Note: the PDK is modified. The flow below ran on IHP SG13G2 with a modified .lib file, in which the cells' delays, pin capacitances and power were randomly rescaled. The results are therefore not those of the original IHP SG13G2. The other PDK files (.lef, .gds, wire RC) are unchanged.

--- src/rtl/fpaddsub_pkg.sv ---
// Shared constants and types for the two-requester FP add/sub scheduler.
package fpaddsub_pkg;

  localparam int FP_W = 32;

  localparam logic [1:0] RNE = 2'd0;
  localparam logic [1:0] RZ  = 2'd1;
  localparam logic [1:0] RUP = 2'd2;
  localparam logic [1:0] RDN = 2'd3;

  typedef logic req_id_t;

endpackage

--- src/rtl/fpaddsub_rsp_fifo.sv ---
// Per-requester response FIFO; read data is forced to zero while empty.
module fpaddsub_rsp_fifo #(
  parameter int DEPTH = 4,
  parameter int W     = 33
) (
  input  logic         clk,
  input  logic         rst,
  input  logic         wr_en,
  input  logic [W-1:0] wr_data,
  input  logic         rd_en,
  output logic [W-1:0] rd_data,
  output logic         not_empty
);

  localparam int AW = $clog2(DEPTH);
  localparam int CW = AW + 1;

  logic [W-1:0]  mem_q [DEPTH];
  logic [AW-1:0] wr_ptr_q, wr_ptr_d;
  logic [AW-1:0] rd_ptr_q, rd_ptr_d;
  logic [CW-1:0] count_q, count_d;
  logic          do_rd;

  assign not_empty = (count_q != '0);
  assign do_rd     = rd_en && not_empty;
  assign rd_data   = not_empty ? mem_q[rd_ptr_q] : '0;

  always_comb begin
    wr_ptr_d = wr_ptr_q;
    rd_ptr_d = rd_ptr_q;
    count_d  = count_q;
    if (wr_en) wr_ptr_d = wr_ptr_q + AW'(1);
    if (do_rd) rd_ptr_d = rd_ptr_q + AW'(1);
    if (wr_en && !do_rd) count_d = count_q + CW'(1);
    else if (!wr_en && do_rd) count_d = count_q - CW'(1);
  end

  always_ff @(posedge clk or posedge rst) begin
    if (rst) begin
      wr_ptr_q <= '0;
      rd_ptr_q <= '0;
      count_q  <= '0;
    end else begin
      wr_ptr_q <= wr_ptr_d;
      rd_ptr_q <= rd_ptr_d;
      count_q  <= count_d;
    end
  end

  // Storage needs no reset: rd_data is masked until an entry is written.
  always_ff @(posedge clk) begin
    if (wr_en) mem_q[wr_ptr_q] <= wr_data;
  end

endmodule

--- src/rtl/fpaddsub_sched.sv ---
// Credit-based round-robin scheduler sharing one pipelined FP add/sub unit
// between two requesters. Optional counters: FPADDSUB_SCHED_STATS_EN.
module fpaddsub_sched
  import fpaddsub_pkg::*;
#(
  parameter int LATENCY = 4,
  parameter int CREDITS = 4
) (
  input  logic            clk,
  input  logic            rst,
  input  logic [1:0]      req_valid,
  output logic [1:0]      req_ready,
  input  logic [63:0]     req_a,
  input  logic [63:0]     req_b,
  input  logic [1:0]      req_sub,
  input  logic [3:0]      req_rmode,
  output logic            dp_valid,
  output logic [FP_W-1:0] dp_a,
  output logic [FP_W-1:0] dp_b,
  output logic            dp_sub,
  output logic [1:0]      dp_rmode,
  input  logic [FP_W-1:0] dp_z,
  input  logic            dp_inexact,
  output logic [1:0]      rsp_valid,
  input  logic [1:0]      rsp_ready,
  output logic [63:0]     rsp_z,
  output logic [1:0]      rsp_inexact
`ifdef FPADDSUB_SCHED_STATS_EN
  ,
  output logic [31:0]     stat_issued,
  output logic [31:0]     stat_inexact
`endif
);

  localparam int CW = $clog2(CREDITS) + 1;

  logic [1:0][CW-1:0]   credit_q, credit_d;
  logic                 ptr_q, ptr_d;
  logic [1:0]           elig, grant, rsp_hs, fifo_wr;
  req_id_t              gnt_id;

  logic                 dp_valid_q, dp_valid_d;
  logic [FP_W-1:0]      dp_a_q, dp_a_d, dp_b_q, dp_b_d;
  logic                 dp_sub_q, dp_sub_d;
  logic [1:0]           dp_rmode_q, dp_rmode_d;
  req_id_t              dp_id_q, dp_id_d;

  logic [LATENCY-1:0]   tag_vld_q, tag_vld_d;
  req_id_t [LATENCY-1:0] tag_id_q, tag_id_d;

  logic [1:0][FP_W:0]   fifo_rd;

  // Arbitration: the pointer only matters when both requesters are eligible.
  always_comb begin
    for (int i = 0; i < 2; i++) begin
      elig[i]   = req_valid[i] && (credit_q[i] != '0);
      rsp_hs[i] = rsp_valid[i] && rsp_ready[i];
    end
    grant = elig;
    if (elig == 2'b11) grant = ptr_q ? 2'b10 : 2'b01;
    gnt_id = grant[1];
  end

  assign req_ready = grant & {2{~rst}};

  always_comb begin
    dp_valid_d = |grant;
    dp_a_d     = dp_a_q;
    dp_b_d     = dp_b_q;
    dp_sub_d   = dp_sub_q;
    dp_rmode_d = dp_rmode_q;
    dp_id_d    = dp_id_q;
    ptr_d      = ptr_q;
    if (|grant) begin
      dp_a_d     = gnt_id ? req_a[63:32] : req_a[31:0];
      dp_b_d     = gnt_id ? req_b[63:32] : req_b[31:0];
      dp_sub_d   = req_sub[gnt_id];
      dp_rmode_d = gnt_id ? req_rmode[3:2] : req_rmode[1:0];
      dp_id_d    = gnt_id;
      ptr_d      = ~gnt_id;
    end
  end

  // Tag stage 0 follows the issue register, so the last stage lines up with dp_z.
  always_comb begin
    tag_vld_d[0] = dp_valid_q;
    tag_id_d[0]  = dp_id_q;
    for (int k = 1; k < LATENCY; k++) begin
      tag_vld_d[k] = tag_vld_q[k-1];
      tag_id_d[k]  = tag_id_q[k-1];
    end
    for (int i = 0; i < 2; i++) begin
      fifo_wr[i]  = tag_vld_q[LATENCY-1] && (tag_id_q[LATENCY-1] == req_id_t'(i));
      credit_d[i] = credit_q[i];
      if (grant[i] && !rsp_hs[i]) credit_d[i] = credit_q[i] - CW'(1);
      else if (!grant[i] && rsp_hs[i]) credit_d[i] = credit_q[i] + CW'(1);
    end
  end

  always_ff @(posedge clk or posedge rst) begin
    if (rst) begin
      ptr_q      <= 1'b0;
      credit_q   <= {2{CW'(CREDITS)}};
      dp_valid_q <= 1'b0;
      dp_a_q     <= '0;
      dp_b_q     <= '0;
      dp_sub_q   <= 1'b0;
      dp_rmode_q <= '0;
      tag_vld_q  <= '0;
    end else begin
      ptr_q      <= ptr_d;
      credit_q   <= credit_d;
      dp_valid_q <= dp_valid_d;
      dp_a_q     <= dp_a_d;
      dp_b_q     <= dp_b_d;
      dp_sub_q   <= dp_sub_d;
      dp_rmode_q <= dp_rmode_d;
      tag_vld_q  <= tag_vld_d;
    end
  end

  always_ff @(posedge clk) begin
    dp_id_q  <= dp_id_d;
    tag_id_q <= tag_id_d;
  end

  assign dp_valid = dp_valid_q;
  assign dp_a     = dp_a_q;
  assign dp_b     = dp_b_q;
  assign dp_sub   = dp_sub_q;
  assign dp_rmode = dp_rmode_q;

  for (genvar g = 0; g < 2; g++) begin : g_rsp
    fpaddsub_rsp_fifo #(
      .DEPTH (CREDITS),
      .W     (FP_W + 1)
    ) u_fifo (
      .clk       (clk),
      .rst       (rst),
      .wr_en     (fifo_wr[g]),
      .wr_data   ({dp_inexact, dp_z}),
      .rd_en     (rsp_hs[g]),
      .rd_data   (fifo_rd[g]),
      .not_empty (rsp_valid[g])
    );
    assign rsp_z[g*FP_W +: FP_W] = fifo_rd[g][FP_W-1:0];
    assign rsp_inexact[g]        = fifo_rd[g][FP_W];
  end

`ifdef FPADDSUB_SCHED_STATS_EN
  logic [31:0] stat_issued_q, stat_issued_d;
  logic [31:0] stat_inexact_q, stat_inexact_d;

  always_comb begin
    stat_issued_d  = stat_issued_q + 32'(dp_valid_q);
    stat_inexact_d = stat_inexact_q + 32'((|fifo_wr) && dp_inexact);
  end

  always_ff @(posedge clk or posedge rst) begin
    if (rst) begin
      stat_issued_q  <= '0;
      stat_inexact_q <= '0;
    end else begin
      stat_issued_q  <= stat_issued_d;
      stat_inexact_q <= stat_inexact_d;
    end
  end

  assign stat_issued  = stat_issued_q;
  assign stat_inexact = stat_inexact_q;
`endif

endmodule

--- config.mk ---
export PLATFORM = ihp-sg13g2
export DESIGN_NAME = fpaddsub_sched
export DESIGN_NICKNAME = d
export VERILOG_FILES = /design/src/rtl/fpaddsub_pkg.sv /design/src/rtl/fpaddsub_rsp_fifo.sv /design/src/rtl/fpaddsub_sched.sv
export SDC_FILE = /design/constraint.sdc
export NUM_CORES = 1
export LEC_CHECK = 0
export ABC_AREA = 0
export BUFFER_PORTS_ARGS = -buffer_cell sg13g2_buf_2
export CAP_MARGIN = 15
export CORE_ASPECT_RATIO = 0.5
export CORE_MARGIN = 20
export CORE_UTILIZATION = 60
export DETAILED_ROUTE_END_ITERATION = 8
export LIB_FILES = /design/modified/sg13g2_stdcell_typ_1p20V_25C.lib
export MAX_ROUTING_LAYER = Metal4
export PLACE_DENSITY_LB_ADDON = 0.2
export SETUP_SLACK_MARGIN = 0.5
export SYNTH_ARGS = -nofsm -noshare
export SYNTH_HDL_FRONTEND = slang
export SYNTH_SLANG_ARGS = --single-unit
--- constraint.sdc ---
create_clock -name clk -period 9.1 [get_ports clk]
set_clock_uncertainty 0.05 [all_clocks]
set_input_delay 0.455 -clock clk [delete_from_list [all_inputs] [get_ports clk]]
set_output_delay 0.455 -clock clk [all_outputs]
set_load 0.03 [all_outputs]
--- ihp-sg13g2_excerpts/config.mk ---
# Excerpt of ihp-sg13g2/config.mk
# A value set with ?= is a default, which the design's own settings replace.
export DONT_USE_CELLS += \
sg13g2_lgcp_1 \
sg13g2_sighold \
sg13g2_slgcp_1 \
sg13g2_dfrbp_2
export CORE_MARGIN ?= 17.5
export PLACE_DENSITY ?= 0.65
export MIN_ROUTING_LAYER    ?= Metal2
export MAX_ROUTING_LAYER    ?= Metal5
--- ihp-sg13g2_excerpts/tech.lef ---
# Excerpt of ihp-sg13g2/lef/sg13g2_tech.lef
LAYER Metal1
  TYPE ROUTING ;
  DIRECTION HORIZONTAL ;
  PITCH 0.42 ;
  WIDTH 0.16 ;
END Metal1
LAYER Metal2
  TYPE ROUTING ;
  DIRECTION VERTICAL ;
  PITCH 0.48 ;
  WIDTH 0.20 ;
END Metal2
LAYER Metal3
  TYPE ROUTING ;
  DIRECTION HORIZONTAL ;
  PITCH 0.42 ;
  WIDTH 0.20 ;
END Metal3
LAYER Metal4
  TYPE ROUTING ;
  DIRECTION VERTICAL ;
  PITCH 0.48 ;
  WIDTH 0.20 ;
END Metal4
LAYER Metal5
  TYPE ROUTING ;
  DIRECTION HORIZONTAL ;
  PITCH 0.42 ;
  WIDTH 0.20 ;
END Metal5
# Excerpt of ihp-sg13g2/lef/sg13g2_stdcell.lef
SITE CoreSite
  CLASS CORE ;
  SIZE 0.48 BY 3.78 ;
END CoreSite
--- ihp-sg13g2_excerpts/setRC.tcl ---
# Excerpt of ihp-sg13g2/setRC.tcl
# kohm/um and pF/um, for estimates until the routed wires are extracted.
set_layer_rc -layer Metal2 -resistance 2.53519E-03 -capacitance 1.69121E-04
set_layer_rc -layer Metal3 -resistance 1.54329E-03 -capacitance 1.82832E-04
set_layer_rc -layer Metal4 -resistance 6.31424E-04 -capacitance 1.66454E-04
set_layer_rc -layer Metal5 -resistance 6.84051E-04 -capacitance 8.57431E-05
set_wire_rc -signal -resistance 2.07259E-03 -capacitance 1.73072E-04
set_wire_rc -clock -resistance 2.48603E-03 -capacitance 1.44812E-04
--- ihp-sg13g2_excerpts/modified/cells.lib ---
/* Modified .lib (not the original IHP SG13G2 values) */
/* An excerpt, not the whole library; the values are the modified ones that the flow read. It holds,
   for a selection of cell families, the type with the most total area after synthesis of the first
   run. It also covers part of the worst setup path after synthesis of the first run. Some of that
   path's arcs have their delay table, with only the index points near the path's slews and loads.
   The other tables are samples, cut to their first index points. Other cells, attributes and tables
   are omitted. */
/* /design/modified/sg13g2_stdcell_typ_1p20V_25C.lib (modified) */
library (sg13g2_stdcell_typ_1p20V_25C) {
  delay_model : table_lookup;
  capacitive_load_unit (1,pf);
  leakage_power_unit : "1pW";
  time_unit : "1ns";
  voltage_unit : "1V";
  input_threshold_pct_fall : 50;
  input_threshold_pct_rise : 50;
  nom_voltage : 1.2;
  output_threshold_pct_fall : 50;
  output_threshold_pct_rise : 50;
  slew_lower_threshold_pct_fall : 20;
  slew_lower_threshold_pct_rise : 20;
  slew_upper_threshold_pct_fall : 80;
  slew_upper_threshold_pct_rise : 80;
  power_lut_template (POWER_7x7ds1) {
    variable_1 : input_transition_time;
    variable_2 : total_output_net_capacitance;
  }
  lu_table_template (TIMING_DELAY_7x7ds1) {
    variable_1 : input_net_transition;
    variable_2 : total_output_net_capacitance;
  }
  power_lut_template (passive_POWER_7x1ds1) {
    variable_1 : input_transition_time;
  }
  cell (sg13g2_a22oi_1) {
    area : 10.8486;
    cell_leakage_power : 129.144;
    pin (Y) {
      direction : "output";
      function : "!((A1*A2)+(B1*B2))";
      timing () {
        related_pin : "A1";
        timing_sense : negative_unate;
        timing_type : combinational;
        cell_rise (TIMING_DELAY_7x7ds1) {
          index_1 ("0.0186, 0.0966, 0.174");
          index_2 ("0.001, 0.0234, 0.039");
          values ( \
            "0.0713794, 0.244926, 0.363978", \
            "0.108277, 0.28889, 0.408434", \
            "0.130219, 0.325484, 0.446098" \
          );
        }
      }
      internal_power () {
        related_pin : "B2";
        rise_power (POWER_7x7ds1) {
          index_1 ("0.0186, 0.0966");
          index_2 ("0.001, 0.0234, 0.039");
          values ( \
            "0.0040001, 0.00437782, 0.00435958", \
            "0.00359075, 0.00402828, 0.00412168" \
          );
        }
      }
    }
    pin (A1) {
      direction : "input";
      capacitance : 0.00304154;
    }
    pin (A2) {
      direction : "input";
      capacitance : 0.00303378;
    }
    pin (B1) {
      direction : "input";
      capacitance : 0.00297711;
    }
    pin (B2) {
      direction : "input";
      capacitance : 0.00295508;
    }
  }
  cell (sg13g2_and2_1) {
    area : 9.072;
    cell_leakage_power : 105.96;
    pin (X) {
      direction : "output";
      function : "(A*B)";
      timing () {
        related_pin : "A";
        timing_sense : positive_unate;
        timing_type : combinational;
        cell_rise (TIMING_DELAY_7x7ds1) {
          index_1 ("1.263, 2.5074");
          index_2 ("0.001, 0.0234, 0.039, 0.0648");
          values ( \
            "0.383592, 0.532321, 0.601726, 0.714476", \
            "0.496585, 0.680054, 0.755742, 0.869878" \
          );
        }
      }
    }
    pin (A) {
      direction : "input";
      capacitance : 0.00193235;
    }
    pin (B) {
      direction : "input";
      capacitance : 0.00192745;
    }
  }
  cell (sg13g2_buf_8) {
    area : 23.5872;
    cell_leakage_power : 671.909;
    pin (X) {
      direction : "output";
      function : "A";
      timing () {
        related_pin : "A";
        timing_sense : positive_unate;
        timing_type : combinational;
        cell_rise (TIMING_DELAY_7x7ds1) {
          index_1 ("0.0186, 0.0966, 0.174");
          index_2 ("0.001, 0.1872, 0.312");
          values ( \
            "0.0664858, 0.153166, 0.205368", \
            "0.111477, 0.199557, 0.251581", \
            "0.140748, 0.231165, 0.283077" \
          );
        }
      }
    }
    pin (A) {
      direction : "input";
      capacitance : 0.00736657;
    }
  }
  cell (sg13g2_dfrbpq_1) {
    area : 48.9888;
    cell_leakage_power : 627.935;
    pin (Q) {
      direction : "output";
      function : "IQ";
      timing () {
        related_pin : "CLK";
        timing_sense : non_unate;
        timing_type : rising_edge;
        cell_rise (TIMING_DELAY_7x7ds1) {
          index_1 ("0.0186, 0.0966");
          index_2 ("0.001, 0.0234");
          values ( \
            "0.207895, 0.294669", \
            "0.257864, 0.345404" \
          );
        }
      }
    }
    pin (CLK) {
      direction : "input";
      capacitance : 0.00265889;
      internal_power () {
        rise_power (passive_POWER_7x1ds1) {
          index_1 ("0.0186, 0.0966");
          values ( \
            "0.00905838, 0.00874161" \
          );
        }
      }
    }
    pin (D) {
      direction : "input";
      capacitance : 0.00136284;
    }
    pin (RESET_B) {
      direction : "input";
      capacitance : 0.00488319;
    }
    ff (IQ,IQN) {
      clear : "RESET_B'";
      clocked_on : "CLK";
      next_state : "D";
    }
  }
  cell (sg13g2_inv_1) {
    area : 5.4432;
    cell_leakage_power : 63.6332;
    pin (Y) {
      direction : "output";
      function : "!(A)";
      timing () {
        related_pin : "A";
        timing_sense : negative_unate;
        timing_type : combinational;
        cell_rise (TIMING_DELAY_7x7ds1) {
          index_1 ("0.0186, 0.0966");
          index_2 ("0.18, 0.3");
          values ( \
            "0.777259, 1.27424", \
            "0.845322, 1.34132" \
          );
        }
      }
    }
    pin (A) {
      direction : "input";
      capacitance : 0.0026954;
    }
  }
  cell (sg13g2_mux2_1) {
    area : 18.144;
    cell_leakage_power : 288.217;
    pin (X) {
      direction : "output";
      function : "(!S*A0)+(S*A1)";
      timing () {
        related_pin : "A0";
        timing_sense : positive_unate;
        timing_type : combinational;
        cell_rise (TIMING_DELAY_7x7ds1) {
          index_1 ("0.0186, 0.0966");
          index_2 ("0.001, 0.0234, 0.039");
          values ( \
            "0.113533, 0.215019, 0.278809", \
            "0.164568, 0.266532, 0.330461" \
          );
        }
      }
      internal_power () {
        related_pin : "S";
        rise_power (POWER_7x7ds1) {
          index_1 ("0.0186, 0.0966");
          index_2 ("0.001, 0.0234");
          values ( \
            "0.0102568, 0.0106868", \
            "0.0101535, 0.0105618" \
          );
        }
      }
    }
    pin (A0) {
      direction : "input";
      capacitance : 0.00244688;
    }
    pin (A1) {
      direction : "input";
      capacitance : 0.00253846;
    }
    pin (S) {
      direction : "input";
      capacitance : 0.00444427;
    }
  }
  cell (sg13g2_nand2_1) {
    area : 7.2576;
    cell_leakage_power : 62.5591;
    pin (Y) {
      direction : "output";
      function : "!(A*B)";
      timing () {
        related_pin : "A";
        timing_sense : negative_unate;
        timing_type : combinational;
        cell_rise (TIMING_DELAY_7x7ds1) {
          index_1 ("0.0186, 0.0966");
          index_2 ("0.001, 0.0234");
          values ( \
            "0.0268072, 0.102495", \
            "0.0515726, 0.152825" \
          );
        }
      }
    }
    pin (A) {
      direction : "input";
      capacitance : 0.00265506;
    }
    pin (B) {
      direction : "input";
      capacitance : 0.00273987;
    }
  }
  cell (sg13g2_nor2_1) {
    area : 7.2576;
    cell_leakage_power : 62.1926;
    pin (Y) {
      direction : "output";
      function : "!(A+B)";
      timing () {
        related_pin : "A";
        timing_sense : negative_unate;
        timing_type : combinational;
        cell_rise (TIMING_DELAY_7x7ds1) {
          index_1 ("0.0186, 0.0966, 0.174");
          index_2 ("0.001, 0.0234, 0.039");
          values ( \
            "0.0645998, 0.266292, 0.404552", \
            "0.10104, 0.314222, 0.452946", \
            "0.120841, 0.356042, 0.496536" \
          );
        }
      }
    }
    pin (A) {
      direction : "input";
      capacitance : 0.00276702;
    }
    pin (B) {
      direction : "input";
      capacitance : 0.00265634;
    }
  }
  cell (sg13g2_o21ai_1) {
    area : 9.072;
    cell_leakage_power : 79.7832;
    pin (Y) {
      direction : "output";
      function : "!((A1+A2)*B1)";
      timing () {
        related_pin : "A1";
        timing_sense : negative_unate;
        timing_type : combinational;
        cell_rise (TIMING_DELAY_7x7ds1) {
          index_1 ("0.0186, 0.0966");
          index_2 ("0.001, 0.0234, 0.039");
          values ( \
            "0.0909044, 0.304133, 0.450138", \
            "0.129674, 0.348204, 0.494594" \
          );
        }
      }
    }
    pin (A1) {
      direction : "input";
      capacitance : 0.00262981;
    }
    pin (A2) {
      direction : "input";
      capacitance : 0.00260567;
    }
    pin (B1) {
      direction : "input";
      capacitance : 0.00250351;
    }
  }
  cell (sg13g2_or3_1) {
    area : 12.7008;
    cell_leakage_power : 129.238;
    pin (X) {
      direction : "output";
      function : "(A+B+C)";
      timing () {
        related_pin : "A";
        timing_sense : positive_unate;
        timing_type : combinational;
        cell_rise (TIMING_DELAY_7x7ds1) {
          index_1 ("0.0186, 0.0966, 0.174");
          index_2 ("0.001, 0.0234, 0.039");
          values ( \
            "0.0600375, 0.122943, 0.163594", \
            "0.0980611, 0.161334, 0.201947", \
            "0.123912, 0.1882, 0.228778" \
          );
        }
      }
    }
    pin (A) {
      direction : "input";
      capacitance : 0.00217915;
    }
    pin (B) {
      direction : "input";
      capacitance : 0.00212321;
    }
    pin (C) {
      direction : "input";
      capacitance : 0.00201859;
    }
  }
  cell (sg13g2_tiehi) {
    area : 7.2576;
    cell_leakage_power : 52.2595;
    pin (L_HI) {
      direction : "output";
      function : "1";
    }
  }
  cell (sg13g2_xnor2_1) {
    area : 14.5152;
    cell_leakage_power : 185.029;
    pin (Y) {
      direction : "output";
      function : "!(A^B)";
      timing () {
        related_pin : "A";
        timing_sense : non_unate;
        timing_type : combinational;
        cell_rise (TIMING_DELAY_7x7ds1) {
          index_1 ("0.0186, 0.0966, 0.174");
          index_2 ("0.001, 0.0234, 0.039");
          values ( \
            "0.0620116, 0.212513, 0.315036", \
            "0.0934091, 0.249185, 0.352122", \
            "0.112914, 0.280858, 0.384685" \
          );
        }
      }
    }
    pin (A) {
      direction : "input";
      capacitance : 0.00556557;
    }
    pin (B) {
      direction : "input";
      capacitance : 0.00503743;
    }
  }
}
The following results are with the modified .lib, not the original.
Word level (Yosys, flattened, before mapping)
Memory sizes are Yosys's and may differ from the RTL's.
Cells that the tools add are included.

operators by class
  add/sub/neg operators = 12
  magnitude comparators = 1
  equal/unequal tests = 1
  muxes and demuxes = 21
  bitwise operators = 4
  reduce and logical (&&, ||, !) cells = 33

operators with widths
  operator               count
  $mux W33               2
  $mux W32               2
  $mux W3                8
  $logic_and A1 B1 Y1    16
  $add A3 B1 Y3 const B  4
  $reduce_bool A3 Y1     4
  $sub A3 B1 Y3 const B  4
  $add A2 B1 Y2 const B  4
  $logic_not A1 Y1       8
  $reduce_bool A2 Y1     4
  $mux W1                6
  $mux W2                3
  $not A1 Y1             3
  $and A2 B2 Y2          1
  $eq A2 B2 Y1 const B   1
  $lt A1 B2 Y1 const B   1
  $reduce_or A2 Y1       1

storage, ports and cells
  bits in registers = 98
  memory bits (writable) = 264
  input bits = 173
  output and inout port bits = 138
  word-level logic and storage cells = 91
  memories = 2

memory list
  memory                 words  width  rd ports  clocked after Yosys merged registers in  write ports  RTL line                 source
  g_rsp[0].u_fifo.mem_q  4      33     1         0                                        1            fpaddsub_rsp_fifo.sv:18  logic [W-1:0] mem_q [DEPTH];
  g_rsp[1].u_fifo.mem_q  4      33     1         0                                        1            fpaddsub_rsp_fifo.sv:18

Depth between registers and ports, before layout
Gate-level depths: netlist of the first run.

  depth after elaboration = 8
  gate-level depth with buffers = 9
  gate-level depth less buffers = 5

Hierarchy
From an unflattened synthesis of the first run, not the netlist that was laid out.

unflattened totals
  cell total of the unflattened synthesis = 1252
  area, all modules = 31087.9 um^2

by module, submodules not included
  module             times used  cells each  area an instance (um^2)  seq. area each (um^2)
  fpaddsub_rsp_fifo  2           401         11866.2                  6809.4
  fpaddsub_sched     1           450         7355.6                   4115.1

Worst setup path after synthesis of the first run
Ideal clock, no wire load.

  path kind = in2out
  start point = input port rst
  end point = output port req_ready[0]
  data arrival time = 3116 ps
  data required time = 8595 ps
  slack = 5479 ps
  stages on the path = 2
  path buffers = 0
  cell sequence = inv_1 -> and2_1

on the way
  word-level cells in the longest chain between the ends = 2

RTL lines
  element        RTL line              source
  from (decl)    fpaddsub_sched.sv:10  input logic rst,
  $not A1 Y1     fpaddsub_sched.sv:64  assign req_ready = grant & {2{~rst}};
  $and A2 B2 Y2  fpaddsub_sched.sv:64
  to (decl)      fpaddsub_sched.sv:12  output logic [1:0] req_ready,

No other way between the ends.

Worst setup path in the final report of the first run
  start point = register g_rsp[1].u_fifo.rd_ptr_q[0]
  end point = output port rsp_z[39]

on the way
  word-level cells in the longest chain between the ends = 2

RTL lines
  element                 RTL line                 source
  from (decl)             fpaddsub_rsp_fifo.sv:20  logic [AW-1:0] rd_ptr_q, rd_ptr_d;
  from (signal assigned)  fpaddsub_rsp_fifo.sv:45  rd_ptr_q <= rd_ptr_d;
  $mem_v2 Z4 W33          --
  $mux W33                fpaddsub_rsp_fifo.sv:26  assign rd_data = not_empty ? mem_q[rd_ptr_q] : '0;
  to (decl)               fpaddsub_sched.sv:26     output logic [63:0] rsp_z,

No other way between the ends.

The excerpt's cells in the synthesized netlist of the first run
cells by type
  library cell      count  area (um^2)
  dfrbpq_1          362    17733.9
  mux2_1            269    4880.7
  a22oi_1           69     748.6
  and2_1            72     653.2
  o21ai_1           71     644.1
  buf_8             24     566.1
  inv_1             76     413.7
  xnor2_1           17     246.8
  nand2_1           10     72.6
  nor2_1            8      58.1
  or3_1             2      25.4
  tiehi             1      7.3
  other types (18)  206    3781.2
  all cells         1187   29831.6

Cell delays on the worst setup path before layout of the first run
Ideal clock, no wire load.

launch
  path kind = in2out
  arrival at the input port = 0.4550 ns

arcs
  library cell  arc     edges         slew at the input (ns)  load (pF)  arc delay (ns)
  inv_1         A -> Y  fall -> rise  0.0000                  0.4589     1.9166
  and2_1        A -> X  rise -> rise  2.7751                  0.0300     0.7444

end of the path
  data arrival time = 3.1160 ns
  data required time = 8.5950 ns
  slack = 5.4790 ns

The following results are with the modified .lib, not the original.
==> results of run 1 <==
[metrics by stage]
stage                     power (mW)  area, um2  setup WS (ns)  utilization (%)  hold slack (ns)
after floorplan                 4.89      31800           5.48                -            0.196
after CTS                       7.38      36600           5.83             75.1            0.213
after global routing            7.64      36600           5.68             75.1            0.220
after global placement          5.57      34000           6.23             69.7            0.197
final                           7.34      36600           5.87             75.1            0.212
after detailed placement        5.65      34000           6.20             69.7            0.202
[power by group through the flow]
stage | Clock [mW] | Sequential, mW | Combinational (mW)
2_1_floorplan | 0 | 2.97 | 1.92
3_3_place_gp | 0 | 2.92 | 2.65
3_5_place_dp | 0 | 2.95 | 2.69
4_1_cts | 1.73 | 2.95 | 2.71
5_1_grt | 1.78 | 3.00 | 2.86
6_report | 1.71 | 2.94 | 2.68
[state kept, by name (all words and copies together) (netlist names)]
name / cells
g_rsp.u_fifo.mem_q: 264
g_rsp.u_fifo.count_q: 6
dp_b: 32
g_rsp.u_fifo.rd_ptr_q: 4
tag_vld_q: 4
dp_a: 32
dp_sub: 1
ptr_q: 1
dp_id_q: 1
dp_rmode: 2
tag_id_q: 4
g_rsp.u_fifo.wr_ptr_q: 4
credit_q: 6
dp_valid: 1
[cells by family (layout without fill, tap and decap cells)]
group,count (synthesis),after routing,synth area share (%)
DFF,362,362,59.4
muxes,336,336,24.9
xor gates and xnor gates,20,20,0.973
other,1,269,0.0243
and+or+nand+nor,117,117,3.55
AOI/OAI and AO/OA,151,151,5.03
buffers and inverters,200,559,6.12
[layout make-up]
| class | count | area [um2] | area share (%) |
|---|---|---|---|
| Inverter | 76 | 414 | 1.13 |
| Clock buffer | 58 | 2630 | 7.18 |
| Sequential cell | 362 | 17700 | 48.4 |
| Tie cell | 269 | 1950 | 5.33 |
| Timing Repair Buffer | 425 | 3650 | 9.95 |
| Multi-Input combinational cell | 624 | 10300 | 28.0 |
[layout by cell type (no fill, tap or decap), types with 2 or more instances in the layout]
cell	n
sg13g2_a21o_1	2
sg13g2_mux4_1	66
sg13g2_xor2_1	3
sg13g2_buf_1	115
sg13g2_inv_1	76
sg13g2_nand3_1	4
sg13g2_or3_1	2
sg13g2_tiehi	269
sg13g2_buf_2	310
sg13g2_a21oi_1	9
sg13g2_nor2b_1	4
sg13g2_nand2_1	10
sg13g2_nor2b_2	2
sg13g2_xnor2_1	17
sg13g2_o21ai_1	71
sg13g2_a22oi_1	69
sg13g2_mux2_1	269
sg13g2_and2_1	72
sg13g2_nand2b_1	4
sg13g2_dfrbpq_1	362
sg13g2_buf_16	58
sg13g2_nor3_1	5
sg13g2_nor2_1	8
sg13g2_nand3b_1	2
[worst max-delay path, cell delays in order (launching register included)]
cell and delay [ns]:
sg13g2_dfrbpq_1 0.28, sg13g2_buf_1 0.32, sg13g2_buf_1 0.33, sg13g2_buf_1 0.32, sg13g2_buf_1 0.39, sg13g2_mux4_1 0.45, sg13g2_and2_1 0.16, sg13g2_buf_2 0.15
[final timing paths]
kind	depth (start not counted)	to	start	slack (ns)
max in group asynchronous	7	dp_a[1]$_DFFE_PP0P_	rst	7.35
min reg2reg	0	tag_vld_q[2]$_DFF_PP0_	tag_vld_q[1]$_DFF_PP0_	0.21
min in group asynchronous	3	dp_rmode[0]$_DFFE_PP0P_	rst	0.66
min	0	tag_vld_q[2]$_DFF_PP0_	tag_vld_q[1]$_DFF_PP0_	0.21
max reg2reg	5	g_rsp[0].u_fifo.mem_q[0][13]$_DFFE_PP_	tag_id_q[3]$_DFF_P_	6.33
max	7	rsp_z[39]	g_rsp[1].u_fifo.rd_ptr_q[0]$_DFFE_PP0P_	5.87
[layer usage]
metal	GRT usage, %	vias up	share of wire (%)	wire length (um)
Metal2	25.3	4849	54	30400
Metal3	17.0	181	45	25500
Metal4	0.0244	0	1.6	901
Metal1	-	5509	-	-
Metal5	-	-	0	0
==> flow_metrics.py, run 1 <==
metrics = {
    "worst_setup_path": {
        "crit_path_max_fanout": 7,
        "worstSetupEndpointType": "output pin",
        "timing.critical_path.from_type": "flop",
        "path_class": "reg2out",
        "required_ns": 8.60,
        "worstPathArrival_ns": 2.72,
    },
    "routing": {
        "pre_antenna_drt_iters": 4,
        "drcViolationCount": 0,
        "vias": 10500,
        "post_drt_via_cell_ratio": 5.81,
        "ant_nets": 0,
        "drt_wl_total_um": 56800,
        "first_iter_violations": 498,
        "wire_per_inst_um": 31.3,
    },
    "yosys": {
        "postSynth.topFlopCell": "sg13g2_dfrbpq_1",
        "post_synth.cell_area_avg_um2": 25.1,
        "sequential_element_share_of_the_synthesized_area_pct": 59.4,
        "synth_top_area_share_pct": 59.4,
        "synth.top_cells.by_area": "sg13g2_dfrbpq_1 (59%), sg13g2_mux2_1 (16%), sg13g2_mux4_1 (8.4%)",
        "ys_ff_latch": 362,
        "synth_top_area_cell": "sg13g2_dfrbpq_1",
        "synth.distinct_cells": 30,
        "synthMostInstantiatedCell": "sg13g2_dfrbpq_1",
        "netlist_area_um2": 29800,
        "top_cell_types_by_occurrence_after_synthesis": "sg13g2_dfrbpq_1 (362), sg13g2_mux2_1 (269), sg13g2_inv_1 (76)",
        "yosysWarningCount": 1,
        "synthesis.instances": 1187,
    },
    "place": {
        "gp_congestion": 0.821,
        "hpwlAfterDp_um": 44200,
        "place.port_buffers": 310,
        "placedCellCount": 1756,
    },
    "global_routing": {
        "first_global_vias": 11800,
        "antenna_violations_before_repair": 0,
        "global_route_wire_length_before_repair_um": 86700,
        "grtUsageTotal_pct": 14.4,
        "grt_max_degree": 9,
        "grt_remaining_overflow": 0,
    },
    "pwr": {
        "seqPwrFrac_pct": 40.1,
        "power-per-cell-area_nw_per_um2": 200,
        "vdd.ir_drop.worst_mv": 2.66,
        "power_switching_mw": 1.88,
        "netSwitchingFraction_pct": 25.6,
        "power.internal_mw": 5.45,
        "p_comb_share_pct": 36.6,
        "clockPowerShare_pct": 23.3,
        "p_leak_nw": 1050,
    },
    "cts": {
        "clock_tree.htree_level_count": 3,
        "cts.root.buffer_cell": "sg13g2_buf_16",
        "tritoncts_num_sinks": 362,
        "clk_latency_ns": 0.32,
        "cts-resized-gates": 0,
        "clockBufferDepth": 3,
        "cts-buffers-inserted": 55,
        "clk_transition_reported_paths_ns": 0.03,
        "cts_tree": "done",
        "cts_setup_buffers": 0,
        "hold_fix_buffers_cts": 0,
    },
    "final_layout": {
        "n_fill_cell": 1862,
        "n_antenna_cell": 0,
        "final-instance-count-excl-fill": 1814,
        "nNetsFinal": 1986,
        "areaGrowthSynthToFinish_pct": 22.8,
        "fraction_of_final_layout_cells_with_drive_strength_greater_than_1_pct": 20.6,
    },
    "timing": {
        "finalSetupTns_ns": 0,
        "fmax_mhz": 310,
        "finalHoldViolations": 0,
        "worst_pin_slew_ns": 1.09,
        "rsz0062_at_grt": "no",
        "finalMaxSlewViolations": 0,
        "final_critical_delay_including_setup_and_external_delays_ns": 3.23,
        "setup_viol": 0,
        "final.period_utilization_pct": 35.4,
        "pins_over_their_fanout_limit": 0,
        "maxSlewHeadroom_pct": 56.6,
    },
    "outcome": {
        "status": "finished clean",
    },
    "floorplan": {
        "floorplan.die.height_um": 198,
        "floorplan.initialDensity_pct": 61.1,
        "dieArea_um2": 70200,
        "core_area_um2": 48800,
        "tapCellCount": 0,
        "die-width_um": 355,
        "num_io_pins": 311,
        "fp-row-count": 41,
    },
    "flow_run": {
        "max-cap-violations": 0,
    },
    "worst_hold_path": {
        "hold_path.class": "reg2reg",
    },
}
Note: power is estimated with default switching activity, not from simulation.
==> run 2: changes to the inputs <==
--- a/config.mk
+++ b/config.mk
@@ -10,7 +10,7 @@
 export CAP_MARGIN = 15
 export CORE_ASPECT_RATIO = 0.5
 export CORE_MARGIN = 20
-export CORE_UTILIZATION = 60
+export CORE_UTILIZATION = 51
 export DETAILED_ROUTE_END_ITERATION = 8
 export LIB_FILES = /design/modified/sg13g2_stdcell_typ_1p20V_25C.lib
 export MAX_ROUTING_LAYER = Metal4
==> constraint.sdc (replaced) <==
create_clock -name clk -period 2.89 [get_ports clk]
set_clock_uncertainty 0.05 [all_clocks]
set_input_delay 0.1445 -clock clk [delete_from_list [all_inputs] [get_ports clk]]
set_output_delay 0.1445 -clock clk [all_outputs]
set_load 0.03 [all_outputs]
The following results are with the modified .lib, not the original.
==> run 2 against run 1 <==
Compared with the run above:
- count of clock-buffer cells in the layout is the same
- wire length increased by 4.0%
- final cell count up 1.9%
- first-iteration DRC count shrank 13%
- design area grew 1.2%
- flip-flop and latch count stayed put
- non-clock buffer count grew 34
- utilization shrank 9.8 points
- power increased to 3.2 times the previous value
- sequential share of layout area is 0.59 points lower
==> flow_metrics.py, run 2 (synthesized netlist as in run 1, its figures left out) <==
metrics = {
    "routing": {
        "vias": 10700,
        "ant_nets": 0,
        "post_drt_via_cell_ratio": 5.79,
        "drcViolationCount": 0,
        "first_iter_violations": 434,
        "drt_wl_total_um": 59100,
        "pre_antenna_drt_iters": 4,
        "wire_per_inst_um": 32.0,
    },
    "timing": {
        "fmax_mhz": 453,
        "final_critical_delay_including_setup_and_external_delays_ns": 2.21,
        "finalMaxSlewViolations": 0,
        "finalSetupTns_ns": 0,
        "post-route-worst-setup-slack_ns": 0.681,
        "maxSlewHeadroom_pct": 73.4,
        "final.period_utilization_pct": 76.4,
        "finalHoldWorstSlack_ns": 0.0406,
        "pins_over_their_fanout_limit": 0,
        "finalHoldViolations": 0,
        "rsz0062_at_grt": "yes",
        "setup_viol": 0,
        "worst_pin_slew_ns": 0.666,
    },
    "global_routing": {
        "global_route_wire_length_before_repair_um": 89600,
        "metal3_resource_use_gr_pct": 14.6,
        "first_global_vias": 12000,
        "antenna_violations_before_repair": 0,
        "grt_remaining_overflow": 0,
        "grt_most_used_layer": "Metal2",
        "grtUsageTotal_pct": 13.0,
        "metal4_usage_pct": 0.111,
        "grt.metal2_usage_pct": 23.9,
        "grt_max_degree": 9,
    },
    "place": {
        "place_ws_ns": 0.718,
        "place.port_buffers": 310,
        "dpl_cell_area_um2": 34100,
        "hpwlAfterDp_um": 45200,
        "placedCellCount": 1770,
        "gp_congestion": 0.786,
    },
    "final_layout": {
        "areaGrowthSynthToFinish_pct": 24.4,
        "final_common_cell": "sg13g2_dfrbpq_1",
        "final-instance-count-excl-fill": 1848,
        "finalCoreUtilization_pct": 65.3,
        "fraction_of_final_layout_cells_with_drive_strength_greater_than_1_pct": 21.1,
        "stdcell_area_um2": 37100,
        "final_cell_mix": "sg13g2_dfrbpq_1 (361), sg13g2_buf_2 (323), sg13g2_mux2_1 (269), sg13g2_tiehi (269), sg13g2_buf_1 (116)",
        "nNetsFinal": 2020,
        "largest_register_ffs": 264,
        "top_register": "g_rsp.u_fifo.mem_q",
        "n_antenna_cell": 0,
    },
    "pwr": {
        "power.internal_mw": 17.2,
        "p_leak_nw": 1470,
        "netSwitchingFraction_pct": 25.7,
        "clockPowerShare_pct": 23.4,
        "power_switching_mw": 5.96,
        "p_comb_share_pct": 36.6,
        "seqPwrFrac_pct": 40.0,
        "power-per-cell-area_nw_per_um2": 625,
        "vdd.ir_drop.worst_mv": 10.0,
        "finalPower_mw": 23.2,
    },
    "worst_setup_path": {
        "worstSetupEndpoint": "req_ready[0]",
        "worstPathArrival_ns": 2.01,
        "crit_path_max_fanout": 7,
        "critPathMaxStageDelay_ns": 0.30,
        "path_class": "reg2out",
        "r2r_slack_ns": 0.74,
        "crit_path_start": "credit_q[3]$_DFFE_PP0P_",
        "required_ns": 2.70,
        "critical-path-top-cell-by-count": "sg13g2_buf_1",
        "startpoint_of_the_most_critical_register_to_register_path": "tag_vld_q[3]$_DFF_PP0_",
        "worstReg2RegEnd": "g_rsp[0].u_fifo.mem_q[3][7]$_DFFE_PP_",
        "cp_slowest_cell": "sg13g2_dfrbpq_1",
        "reg2reg_depth": 5,
        "path_cells": "nor2_1 -> a21o_1 -> nor2b_2 -> buf_1 -> buf_1 -> and2_1 -> buf_2",
        "worstSetupEndpointType": "output pin",
        "timing.critical_path.from_type": "flop",
    },
    "floorplan": {
        "die-width_um": 382,
        "floorplan.initialDensity_pct": 52.5,
        "floorplan.die.height_um": 211,
        "tapCellCount": 0,
        "dieArea_um2": 80600,
        "core_area_um2": 56800,
        "fp-row-count": 44,
        "num_io_pins": 311,
    },
    "cts": {
        "clk_latency_ns": 0.33,
        "clockBufferDepth": 3,
        "cts.root.buffer_cell": "sg13g2_buf_16",
        "cts_tree": "done",
        "clock_tree.htree_level_count": 3,
        "clk_transition_reported_paths_ns": 0.03,
        "tritoncts_num_sinks": 362,
        "cts-buffers-inserted": 55,
    },
    "flow_run": {
        "max-cap-violations": 0,
    },
    "outcome": {
        "status": "finished clean",
    },
    "worst_hold_path": {
        "hold_path.class": "in2reg",
    },
}
==> run 2: layout make-up <==
type	count	area, um2
flip-flops and latches	362	17700
repair buffers	459	4100
tie cells	269	1950
clock buffers	58	2630
fillers	2540	19700
multi-input cells	624	10300
inverters	76	415
==> run 2: worst min-delay path by stage <==
stage,from,end,depth (start not counted)
detailed placement,tag_id_q[1]$_DFF_P_,tag_id_q[2]$_DFF_P_,0
global route,req_a[25],dp_a[25]$_DFFE_PP0P_,3
floorplan,tag_id_q[0]$_DFF_P_,tag_id_q[1]$_DFF_P_,0
CTS,req_a[1],dp_a[1]$_DFFE_PP0P_,3
global placement,tag_id_q[1]$_DFF_P_,tag_id_q[2]$_DFF_P_,0
finish,req_b[12],dp_b[12]$_DFFE_PP0P_,3
==> run 2: timing repair <==
item,4_1_cts,5_1_grt
gates resized for setup,1,2
setup buffers,1,0
setup endpoints to repair,2,18
endpoints found under the hold margin,11,7
hold buffers,12,7
==> run 2: layer usage <==
metal	share of wire [%]	routed length (um)
Metal5	0	0
Metal2	55	32700
Metal3	42	25000
Metal4	2.3	1360
==> run 2: power groups by stage <==
stage                     Clock [mW]  Sequential (mW)  Combinational (mW)
after floorplan                    0             9.34                6.04
after global placement             0             9.21                8.41
final                           5.44             9.26                8.49
after CTS                       5.47             9.28                8.59
after global routing            5.66             9.47                9.08
after detailed placement           0             9.32                8.52
==> run 2: critical path, delay by kind of cell, from the launching register on <==
| kind | cells | cell delay, ns |
|---|---|---|
| DFF | 1 | 0.30 |
| and+or+nand+nor | 3 | 0.59 |
| AOI/OAI and AO/OA | 1 | 0.21 |
| buffers and inverters | 3 | 0.59 |
==> run 3: changes to the inputs <==
==> constraint.sdc (replaced) <==
create_clock -name clk -period 1.9 [get_ports clk]
set_clock_uncertainty 0.05 [all_clocks]
set_input_delay 0.095 -clock clk [delete_from_list [all_inputs] [get_ports clk]]
set_output_delay 0.095 -clock clk [all_outputs]
set_load 0.03 [all_outputs]
The following results are with the modified .lib, not the original.
==> run 3 against run 2 <==
Compared with the run above:
- global-route usage up 2.7 points
- utilization increased by 15 points
- first-iteration DRC count grew to 2.7 times the previous value
- worst setup slack worse by 0.64 ns
- non-clock buffer count up 312
- power increased by 90%
- count of clock-buffer cells in the layout unchanged
- largest cell class unchanged
- largest power group is now combinational cells
- highest routed layer unchanged
==> flow_metrics.py, run 3 (synthesized netlist as in run 1, its figures left out) <==
metrics = {
    "floorplan": {
        "tapCellCount": 0,
        "num_io_pins": 311,
        "core_area_um2": 56800,
        "floorplan.initialDensity_pct": 52.5,
        "die-width_um": 382,
        "fp-row-count": 44,
        "floorplan.die.height_um": 211,
        "dieArea_um2": 80600,
    },
    "place": {
        "placedCellCount": 1794,
        "place_ws_ns": -0.00667,
        "hpwlAfterDp_um": 46700,
        "place.port_buffers": 310,
        "dpl_cell_area_um2": 34400,
        "gp_congestion": 0.797,
    },
    "routing": {
        "drt_wl_total_um": 85000,
        "drcViolationCount": 0,
        "routedLengthmetal2_um": 45900,
        "detailroute.wirelength.metal4_um": 8610,
        "vias": 13800,
        "wire_per_inst_um": 39.3,
        "metal3_length_um": 30500,
        "first_iter_violations": 1151,
        "post_drt_via_cell_ratio": 6.40,
        "pre_antenna_drt_iters": 5,
        "ant_nets": 0,
    },
    "worst_hold_path": {
        "holdPathEnd": "g_rsp[1].u_fifo.rd_ptr_q[0]$_DFFE_PP0P_",
        "hold_start": "rsp_ready[1]",
        "worstHoldPathCells": 3,
        "hold_path.class": "in2reg",
    },
    "worst_setup_path": {
        "reg2reg_depth": 14,
        "worstSetupEndpointType": "flop",
        "required_ns": 2.02,
        "critPathMaxStageDelay_ns": 0.23,
        "startpoint_of_the_most_critical_register_to_register_path": "credit_q[0]$_DFFE_PP0P_",
        "worstPathArrival_ns": 1.97,
        "timing.critical_path.from_type": "flop",
        "cp_slowest_cell": "sg13g2_dfrbpq_1",
        "critical-path-top-cell-by-count": "sg13g2_buf_1",
        "path_class": "reg2reg",
        "path_cells": "nand2b_2 -> buf_1 -> o21ai_1 -> buf_2 -> buf_1 -> buf_1 -> buf_1 -> buf_1 -> buf_1 -> buf_1 -> buf_1 -> buf_1 -> buf_1 -> a21o_1",
        "crit_path_max_fanout": 3,
        "r2r_slack_ns": 0.05,
        "worstReg2RegEnd": "dp_id_q$_DFFE_PP_",
    },
    "cts": {
        "clk_latency_ns": 0.33,
        "cts-buffers-inserted": 55,
        "cts.root.buffer_cell": "sg13g2_buf_16",
        "tritoncts_num_sinks": 362,
        "clockBufferDepth": 3,
        "clock_tree.htree_level_count": 3,
        "cts_tree": "done",
        "clk_transition_reported_paths_ns": 0.03,
    },
    "timing": {
        "finalMaxSlewViolations": 0,
        "final.period_utilization_pct": 97.6,
        "final_critical_delay_including_setup_and_external_delays_ns": 1.85,
        "rsz0062_at_grt": "yes",
        "finalHoldViolations": 0,
        "finalSetupTns_ns": 0,
        "post-route-worst-setup-slack_ns": 0.0451,
        "fmax_mhz": 539,
        "setup_viol": 0,
        "pins_over_their_fanout_limit": 0,
        "maxSlewHeadroom_pct": 86.9,
        "worst_pin_slew_ns": 0.328,
    },
    "pwr": {
        "p_leak_nw": 1270,
        "power-per-cell-area_nw_per_um2": 965,
        "finalPower_mw": 44.1,
        "vdd.ir_drop.worst_mv": 21.0,
    },
    "global_routing": {
        "grt_max_degree": 9,
        "grt_remaining_overflow": 0,
        "global_route_wire_length_before_repair_um": 107000,
        "first_global_vias": 13600,
        "grtUsageTotal_pct": 15.7,
        "antenna_violations_before_repair": 0,
    },
    "final_layout": {
        "final_common_cell": "sg13g2_dfrbpq_1",
        "n_antenna_cell": 0,
        "largest_register_ffs": 264,
        "stdcell_area_um2": 45700,
        "final-instance-count-excl-fill": 2160,
        "top_register": "g_rsp.u_fifo.mem_q",
        "nNetsFinal": 2332,
        "areaGrowthSynthToFinish_pct": 53.2,
        "fraction_of_final_layout_cells_with_drive_strength_greater_than_1_pct": 30.2,
        "final_cell_mix": "sg13g2_dfrbpq_1 (348), sg13g2_buf_2 (285), sg13g2_mux2_1 (269), sg13g2_tiehi (269), sg13g2_buf_16 (141)",
    },
    "outcome": {
        "status": "finished clean",
    },
    "flow_run": {
        "max-cap-violations": 0,
    },
}
run 3: changes by cell type in the layout (fill, tap and decap cells not counted), sizes merged:
cell	delta
buf	+208
dlygate4sd3	+104
run 3: power by group:
group,switching (mW),internal [mW]
Combinational,7.29,14.1
Sequential,1.56,12.8
Clock,2.20,6.16
Total,11.0,33.0
run 3: stage by stage:
| step | utilization (%) | hold slack (ns) |
|---|---|---|
| final | 80.4 | 0.0376 |
| after global routing | 80.4 | 0.00777 |
| after CTS | 74.5 | 0.00399 |
| after detailed placement | 60.6 | 0.201 |
| after global placement | 60.6 | 0.199 |
| after floorplan | - | 0.196 |
run 3: timing repair:
item                                   CTS  global route
hold buffers                           123             0
pin swaps                               43           106
gates resized for setup                359           273
setup endpoints to repair              405           404
setup buffers                           89            96
endpoints found under the hold margin   65             0
run 3: layout make-up:
type / count / area [um2]
Sequential cell: 362 / 17800
Timing Repair Buffer: 771 / 12500
Tie cell: 269 / 1950
Inverter: 76 / 421
Clock buffer: 58 / 2630
Fill cell: 1642 / 11100
Multi-Input combinational cell: 624 / 10400
run 3: critical path: cells and delay by family, from the launching register on:
family | cells | cell delay [ns]
buffers and inverters | 11 | 1.02
flip-flops | 1 | 0.23
AO/OA/AOI/OAI | 2 | 0.27
AND/OR/NAND/NOR | 1 | 0.13
run 3: per-layer routing:
metal / GRT usage, % / part of all wire (%) / vias to the layer above
Metal1: - / - / 6227
Metal2: 29.2 / 54 / 6701
Metal3: 15.9 / 36 / 895
Metal4: 1.99 / 10 / 0
Metal5: - / 0 / -
run 3: how the worst max path moves through the flow:
stage                     slack, ns                                     from                                endpoint
final                          0.05                  credit_q[0]$_DFFE_PP0P_                       dp_id_q$_DFFE_PP_
after global routing          -0.07                  credit_q[0]$_DFFE_PP0P_                       dp_id_q$_DFFE_PP_
after CTS                       0.1  g_rsp[1].u_fifo.rd_ptr_q[0]$_DFFE_PP0P_                               rsp_z[54]
after detailed placement     -0.007                      tag_id_q[3]$_DFF_P_  g_rsp[0].u_fifo.mem_q[0][27]$_DFFE_PP_
after global placement        0.003                      tag_id_q[3]$_DFF_P_  g_rsp[0].u_fifo.mem_q[0][26]$_DFFE_PP_
after floorplan                0.35                  credit_q[0]$_DFFE_PP0P_                 credit_q[4]$_DFFE_PP0P_
